<file path="config.mk">
export PLATFORM = ihp-sg13g2
export DESIGN_NAME = regfile_wb_arbiter
export DESIGN_NICKNAME = d
export VERILOG_FILES = /design/src/rtl/regfile_wb_arbiter_pkg.sv /design/src/rtl/rr_arbiter2.sv /design/src/rtl/regfile_wb_arbiter.sv
export SDC_FILE = /design/constraint.sdc
export NUM_CORES = 1
export LEC_CHECK = 0
export BUFFER_PORTS_ARGS = -buffer_cell sg13g2_buf_2
export CAP_MARGIN = 20
export CORE_MARGIN = 20
export CORE_UTILIZATION = 39
export CTS_BUF_LIST = sg13g2_buf_2
export DETAILED_ROUTE_END_ITERATION = 10
export PLACE_DENSITY_LB_ADDON = 0.1
export SLEW_MARGIN = 20
export SYNTH_ARGS = -nofsm -noshare
export SYNTH_HDL_FRONTEND = slang
export SYNTH_SLANG_ARGS = --single-unit
</file>
<file path="constraint.sdc">
create_clock -name Clock -period 1.2 [get_ports Clock]
set_input_delay 0.24 -clock Clock [delete_from_list [all_inputs] [get_ports Clock]]
set_output_delay 0.24 -clock Clock [all_outputs]
set_load 0.03 [all_outputs]
</file>
<file path="src/rtl/regfile_wb_arbiter_pkg.sv">
// Shared constants and payload types for the register-file write-back path.
package regfile_wb_arbiter_pkg;

    localparam int unsigned DATA_W  = 16;
    localparam int unsigned ADDR_W  = 2;
    localparam int unsigned NREGS   = 1 << ADDR_W;

    // Requester indices on the write-back arbiter
    localparam int unsigned NREQ    = 2;
    localparam int unsigned REQ_ALU = 0;
    localparam int unsigned REQ_MEM = 1;

    // One write-back request payload
    typedef struct packed {
        logic [ADDR_W-1:0] rd;
        logic [DATA_W-1:0] data;
    } wb_req_t;

endpackage

</file>
<file path="src/rtl/rr_arbiter2.sv">
// Two-input round-robin grant; the favored index flips to the other side on every accept.
module rr_arbiter2
    import regfile_wb_arbiter_pkg::*;
(
    input  logic            Clock,
    input  logic            ResetN,
    input  logic [NREQ-1:0] req,
    input  logic            accept,
    output logic [NREQ-1:0] grant_c
);

    // Index that wins when both requesters are valid
    logic prio;

    // Grant: lone requester wins, contention goes to prio; nothing granted in reset
    always_comb begin
        grant_c = '0;
        if (ResetN) begin
            if (req[REQ_ALU] && req[REQ_MEM]) begin
                grant_c[prio] = 1'b1;
            end else begin
                grant_c = req;
            end
        end
    end

    // Pointer advances only on an accepted handshake
    always_ff @(posedge Clock or negedge ResetN) begin
        if (!ResetN) begin
            prio <= 1'(REQ_ALU);
        end else if (accept) begin
            prio <= grant_c[REQ_ALU] ? 1'(REQ_MEM) : 1'(REQ_ALU);
        end
    end

endmodule

</file>
<file path="src/rtl/regfile_wb_arbiter.sv">
// Write-back controller: arbitrates ALU/load results onto the register-file
// write port and tracks outstanding writers for RAW hazard detection.
module regfile_wb_arbiter
    import regfile_wb_arbiter_pkg::*;
(
    input  logic              Clock,
    input  logic              ResetN,
    input  logic              AluValid,
    output logic              AluReady,
    input  logic [ADDR_W-1:0] AluRd,
    input  logic [DATA_W-1:0] AluData,
    input  logic              MemValid,
    output logic              MemReady,
    input  logic [ADDR_W-1:0] MemRd,
    input  logic [DATA_W-1:0] MemData,
    input  logic              IssueValid,
    input  logic [ADDR_W-1:0] IssueRd,
    input  logic [ADDR_W-1:0] RS,
    input  logic [ADDR_W-1:0] RT,
    output logic              HazardRS,
    output logic              HazardRT,
    output logic              RegWrite,
    output logic [ADDR_W-1:0] RD,
    output logic [DATA_W-1:0] WriteData,
    output logic [NREGS-1:0]  Busy,
    output logic              Error
);

    logic [NREQ-1:0]  req_c;
    logic [NREQ-1:0]  grant_c;
    logic             accept_c;
    wb_req_t          win_c;
    logic             issue_set_c;
    logic [NREGS-1:0] busy_next_c;
    logic             error_next_c;

    // Requester vector in package index order
    always_comb begin
        req_c          = '0;
        req_c[REQ_ALU] = AluValid;
        req_c[REQ_MEM] = MemValid;
    end

    rr_arbiter2 u_rr (
        .Clock   (Clock),
        .ResetN  (ResetN),
        .req     (req_c),
        .accept  (accept_c),
        .grant_c (grant_c)
    );

    assign AluReady = grant_c[REQ_ALU];
    assign MemReady = grant_c[REQ_MEM];
    assign accept_c = |grant_c;

    // Winner payload; grant is one-hot so a simple select suffices
    always_comb begin
        win_c.rd   = AluRd;
        win_c.data = AluData;
        if (grant_c[REQ_MEM]) begin
            win_c.rd   = MemRd;
            win_c.data = MemData;
        end
    end

    // Register-file write port; R0 writes complete the handshake silently
    always_ff @(posedge Clock or negedge ResetN) begin
        if (!ResetN) begin
            RegWrite  <= 1'b0;
            RD        <= '0;
            WriteData <= '0;
        end else if (accept_c) begin
            RegWrite  <= (win_c.rd != '0);
            RD        <= win_c.rd;
            WriteData <= win_c.data;
        end else begin
            RegWrite  <= 1'b0;
        end
    end

    // Scoreboard next state: commit clears, issue sets, set wins on collision
    always_comb begin
        issue_set_c = IssueValid && (IssueRd != '0);
        busy_next_c = Busy;
        if (RegWrite) begin
            busy_next_c[RD] = 1'b0;
        end
        if (issue_set_c) begin
            busy_next_c[IssueRd] = 1'b1;
        end
        busy_next_c[0] = 1'b0;
    end

    // Protocol errors: commit without an outstanding writer, or a second
    // writer issued while the first has not retired on this same edge
    always_comb begin
        error_next_c = Error;
        if (RegWrite && !Busy[RD]) begin
            error_next_c = 1'b1;
        end
        if (issue_set_c && Busy[IssueRd] && !(RegWrite && (RD == IssueRd))) begin
            error_next_c = 1'b1;
        end
    end

    // Scoreboard and sticky error state
    always_ff @(posedge Clock or negedge ResetN) begin
        if (!ResetN) begin
            Busy  <= '0;
            Error <= 1'b0;
        end else begin
            Busy  <= busy_next_c;
            Error <= error_next_c;
        end
    end

    assign HazardRS = Busy[RS];
    assign HazardRT = Busy[RT];

endmodule

</file>
==> results of run 1 <==
==> how the worst max path moves through the flow <==
stage / from / to / slack [ns] / cells after the start
floorplan: MemValid / RD[1]$_DFFE_PN0P_ / 0.29 / 5
global placement: MemValid / WriteData[2]$_DFFE_PN0P_ / 0.09 / 4
detailed placement: ResetN / WriteData[13]$_DFFE_PN0P_ / -0.15 / 7
CTS: u_rr.prio$_DFFE_PN0P_ / MemReady / 0.03 / 5
global route: u_rr.prio$_DFFE_PN0P_ / MemReady / 0.005 / 5
finish: u_rr.prio$_DFFE_PN0P_ / MemReady / 0.07 / 5
==> logic make-up (layout without fill, tap and decap cells) <==
kind of cell    after synthesis  in the layout  share of synthesized area
simple gates                 24             24                    0.08957
flops                        24             24                     0.5047
buf+inv                       9             91                    0.04673
other cells                   1              1                   0.003115
compound gates               12             12                    0.05139
mux                          39             39                     0.3045
==> cell type report <==
type	count	area (sq um)
inverter	4	21.77
sequential	24	1178
tie	1	7.258
fill	305	2453
clock buffer	5	45.36
multi-input combinational	75	1038
timing repair buffer	82	772.9
==> per-stage QoR <==
| step | cell area (sq um) | worst slack (ns) | utilization |
|---|---|---|---|
| finish | 3063 | 0.07418 | 0.5553 |
| floorplan | 2330 | 0.2910 | - |
| global placement | 2988 | 0.08644 | 0.5418 |
| global route | 3063 | 0.004647 | 0.5553 |
| detailed placement | 2996 | -0.1517 | 0.5431 |
| CTS | 3061 | 0.03008 | 0.5549 |
==> placed cells by master, fill, tap and decap left out, drive strengths merged <==
cell    count
a21o        1
a21oi       3
a22oi       1
and2        1
buf        87
dfrbpq     24
inv         4
mux2       39
nand2       9
nand2b      1
nand3       1
nand3b      1
nand4       3
nor2        4
nor2b       1
nor3        2
nor4        1
o21ai       7
tielo       1
==> layer usage <==
metal / vias to the layer above / part of all wire / track usage / wire length (microns)
Metal4: 0 / 0.0030 / 0 / 16
Metal1: 569 / - / - / -
Metal5: - / 0 / 0 / 0
Metal2: 446 / 0.54 / 0.1360 / 2887
Metal3: 8 / 0.46 / 0.08918 / 2484
==> state kept, by name, summed over array words and instances (netlist names) <==
| register | flops |
|---|---|
| Busy | 3 |
| Error | 1 |
| u_rr.prio | 1 |
| WriteData | 16 |
| RegWrite | 1 |
| RD | 2 |
==> repair_timing <==
item,in CTS,in global routing
setup buffers,1,0
gates resized for setup,3,1
gates cloned,0,0
endpoints found under the setup margin,8,1
pin swaps,1,0
==> worst max-delay path, cell delays in order, from the launching register on <==
cell and delay, ns:
dfrbpq_2 0.22, inv_1 0.04, a21oi_2 0.09, buf_8 0.10, buf_4 0.12, buf_4 0.13
==> power groups by stage <==
stage	Clock, mW	Combinational [mW]	Sequential (mW)
global route	0.269	0.567	1.30
CTS	0.245	0.537	1.29
global placement	0	0.519	1.30
finish	0.237	0.530	1.29
detailed placement	0	0.534	1.30
floorplan	0	0.211	1.40
==> impl_metrics.toml, run 1 <==
[outcome]
outcome = "complete, no violations"

[yosys]
synth-seq-area-share = 0.5047
post_synth_num_cell_types = 24
yosys_warnings = 1
synth_nets = 156
syn_avg_cell_area_sq_um = 21.37
synth_ff_type = "dfrbpq_1"
synthTopCellsByArea = "dfrbpq_1 (50%), mux2_1 (30%), buf_8 (3.0%)"
yosysTopAreaCell = "dfrbpq_1"
yosys-top-cells-count = "mux2_1 (38), dfrbpq_1 (24), nand2_1 (8)"
yosysMostFrequentCell = "mux2_1"
netlist_area_sq_mm = 0.002330
synth_top_area_frac = 0.5047
syn_inst = 109
synth-seq-cells = 24

[clock_network]
clock_latency_ns = 0.20
clock_path_buffers = 2
hold_buffers = 0
numCtsBuffers = 5
htreeDepth = 2
clock_sinks = 24
cts-root-buf = "buf_2"
clk_transition_reported_paths_ns = 0.07
cts_tree = "built"

[pwr]
comb_power_share = 0.258
p_int_mw = 1.552
max-vdd-ir-drop_mv = 3.536
clock_power_share = 0.115
pwr-share-seq = 0.626
power.density_mw_per_mm2 = 670.6
design_power_total_mw = 2.054
p_switching_mw = 0.5021
switching_share = 0.2445
p_leak_nw = 173.5

[timing]
period_share = 0.9382
max_freq_mhz = 888.2
skew_ns = 0.003891
setup_viol = 0
slew_viol_final = 0
finalHoldViolCount = 0
layout_min_cycle_time_ns = 1.126
whs_ns = 0.2043
tns_ns = 0
rsz0062_at_grt = "false"
tightest_slew_ns = 0.3013
relSlewSlack = 0.8798
drv_fanout = 0

[place]
gp_congestion = 0.5778
io_buffers = 73
dp.cells = 185
dp_hpwl_microns = 4654

[route]
routed_wirelength_microns = 5388
vias = 1023
drc_errors = 0
first_pass_iters = 4
viasPerCell = 5.356
ant_nets = 0
routedWlPerCell_microns = 28.21
drt_iter0_markers = 79

[die]
start_util = 0.4224
fp.dieArea_sq_mm = 0.01376
core_sq_mm = 0.005516
nWellTaps = 0
io_pins = 75
die_w_microns = 117.3
rows = 19
die_h_microns = 117.3

[cells_and_area]
antenna_cells = 0
nNetsFinal = 240
final_layout_size_suffix_gt1_frac = 0.4555
final_cell_count_no_fill = 191
areaGrowthSynthToFinish_pct = 31.46

[grt]
grt_use_total = 0.05484
grt_pass1_wl_microns = 8085
overflow = 0
grt_max_degree = 9
antenna_found_initial = 0
grt_pass1_vias = 1134

[setup_path]
cp_max_fo = 8
rr_worst_depth = 6
worstSetupPathType = "reg2out"
reg2reg_from = "u_rr.prio$_DFFE_PN0P_"
startpoint_type = "flop"
cp_data_required_time_ns = 0.96
r2r-end = "WriteData[9]$_DFFE_PN0P_"
rrSetupSlack_ns = 0.14
crit_arrival_ns = 0.89
cp-end-kind = "primary output"

[worst_hold_path]
min_path_cells = 2
min_to = "Busy[2]$_DFF_PN0_"
holdCritPathClass = "in2reg"
min_from = "IssueRd[0]"

[job]
drv_cap = 0
Note: power is estimated with default switching activity, not from simulation.
==> inputs of run 2 (changes only) <==
clock period = 1.15 ns   (was 1.2 ns; I/O delays follow)
==> impl_metrics.toml, run 2 (synthesis results as in run 1) <==
[clock_network]
clock_path_buffers = 2
clock_sinks = 24
cts-resized-gates = 0
htreeDepth = 2
clk_transition_reported_paths_ns = 0.07
hold_buffers = 0
cts_setup_buffers = 0
clock_latency_ns = 0.20
numCtsBuffers = 5
cts_tree = "built"
cts-root-buf = "buf_2"

[route]
routedWlPerCell_microns = 27.70
vias = 1033
ant_nets = 0
viasPerCell = 5.380
drc_errors = 0
routed_wirelength_microns = 5319
first_pass_iters = 4
drt_iter0_markers = 108

[setup_path]
rrSetupSlack_ns = 0.17
crit_arrival_ns = 0.83
cp_data_required_time_ns = 0.92
rr_worst_depth = 5
reg2reg_from = "u_rr.prio$_DFFE_PN0P_"
r2r-end = "WriteData[13]$_DFFE_PN0P_"
worstSetupPathType = "reg2out"
startpoint_type = "flop"
cp_max_fo = 6
cp-end-kind = "primary output"

[outcome]
outcome = "complete, no violations"

[timing]
drv_fanout = 0
skew_ns = 0.008878
tightest_slew_ns = 0.2251
period_share = 0.9214
slew_viol_final = 0
rsz0062_at_grt = "false"
layout_min_cycle_time_ns = 1.060
max_freq_mhz = 943.7
finalHoldViolCount = 0
relSlewSlack = 0.9102
tns_ns = 0
setup_viol = 0

[die]
core_sq_mm = 0.005516
nWellTaps = 0
start_util = 0.4224
die_h_microns = 117.3
die_w_microns = 117.3
io_pins = 75
fp.dieArea_sq_mm = 0.01376
rows = 19

[place]
gp_congestion = 0.5764
dp_hpwl_microns = 4500
io_buffers = 73

[cells_and_area]
final_cell_mix = "buf_2 (79), mux2_1 (38), dfrbpq_1 (23), nand2_1 (8), o21ai_1 (7)"
final_common_cell = "buf_2"
largestRegisters = "WriteData: 16 flops, Busy: 3 flops, RD: 2 flops"
largest_reg_flops = 16
largest-register = "WriteData"
areaGrowthSynthToFinish_pct = 32.01
seqCellArea_sq_mm = 0.001178
n_fill_cell = 325
multi_input_area_sq_mm = 0.001038
final_layout_size_suffix_gt1_frac = 0.4479
antenna_cells = 0
nNetsFinal = 241

[worst_hold_path]
min_path_cells = 2
min_from = "IssueRd[0]"
holdCritPathClass = "in2reg"
min_to = "Busy[2]$_DFF_PN0_"

[grt]
grt_max_degree = 9
overflow = 0
antenna_found_initial = 0
grt_pass1_wl_microns = 7941
grt_pass1_vias = 1142
grt_use_total = 0.05388

[pwr]
pwr-share-seq = 0.623
max-vdd-ir-drop_mv = 3.461
p_leak_nw = 168.8
switching_share = 0.2471
design_power_total_mw = 2.153
p_int_mw = 1.621
power.density_mw_per_mm2 = 700.2
clock_power_share = 0.120
p_switching_mw = 0.5322
comb_power_share = 0.257

[job]
drv_cap = 0
## run 2: changes by cell type in the layout (fill, tap and decap cells not counted), sizes merged
cell,before,now
buf,87,88
## run 2: final cells by class
cell class / instances / share of cell area
clock buffers: 5 / 0.01475
inverters: 4 / 0.007080
multi-input cells: 75 / 0.3375
flip-flops and latches: 24 / 0.3829
tie cells: 1 / 0.002360
repair buffers: 83 / 0.2555
## run 2: how the worst max path moves through the flow
stage | slack (ns) | startpoint | to | depth (start not counted)
3_5_place_dp | 0.04 | ResetN | WriteData[13]$_DFFE_PN0P_ | 6
6_report | 0.09 | Busy[1]$_DFF_PN0_ | HazardRT | 4
5_1_grt | 0.02 | Busy[1]$_DFF_PN0_ | HazardRS | 4
4_1_cts | 0.07 | Busy[3]$_DFF_PN0_ | HazardRT | 4
3_3_place_gp | 0.1 | ResetN | WriteData[13]$_DFFE_PN0P_ | 6
2_1_floorplan | 0.25 | MemValid | RD[1]$_DFFE_PN0P_ | 5
## run 2: power by group through the flow
stage | clock network, mW | registers [mW] | logic (mW)
6_report | 0.258 | 1.34 | 0.553
5_1_grt | 0.301 | 1.35 | 0.592
4_1_cts | 0.268 | 1.34 | 0.562
3_5_place_dp | 0 | 1.36 | 0.562
3_3_place_gp | 0 | 1.35 | 0.548
2_1_floorplan | 0 | 1.46 | 0.220
## run 2: metrics by stage
step,utilization,setup slack [ns],hold WS [ns],area (sq um),cells
global placement,0.5490,0.09864,0.2985,3028,187
finish,0.5576,0.09039,0.1858,3075,192
global route,0.5576,0.01585,0.1656,3075,192
CTS,0.5572,0.07331,0.1731,3074,192
detailed placement,0.5490,0.04416,0.3101,3028,187
floorplan,-,0.2510,0.2828,2330,109
## run 2: metal layers
layer,global-route usage,wire (microns),vias to the layer above
Metal5,0,0,-
Metal4,0,45,0
Metal3,0.09124,2452,13
Metal2,0.1288,2821,450
Metal1,-,-,570
## run 2: critical path, stage by stage (launching register included)
cell and delay [ns]:
dfrbpq_1 0.26, mux2_1 0.13, nand2_1 0.05, o21ai_1 0.05, buf_2 0.14
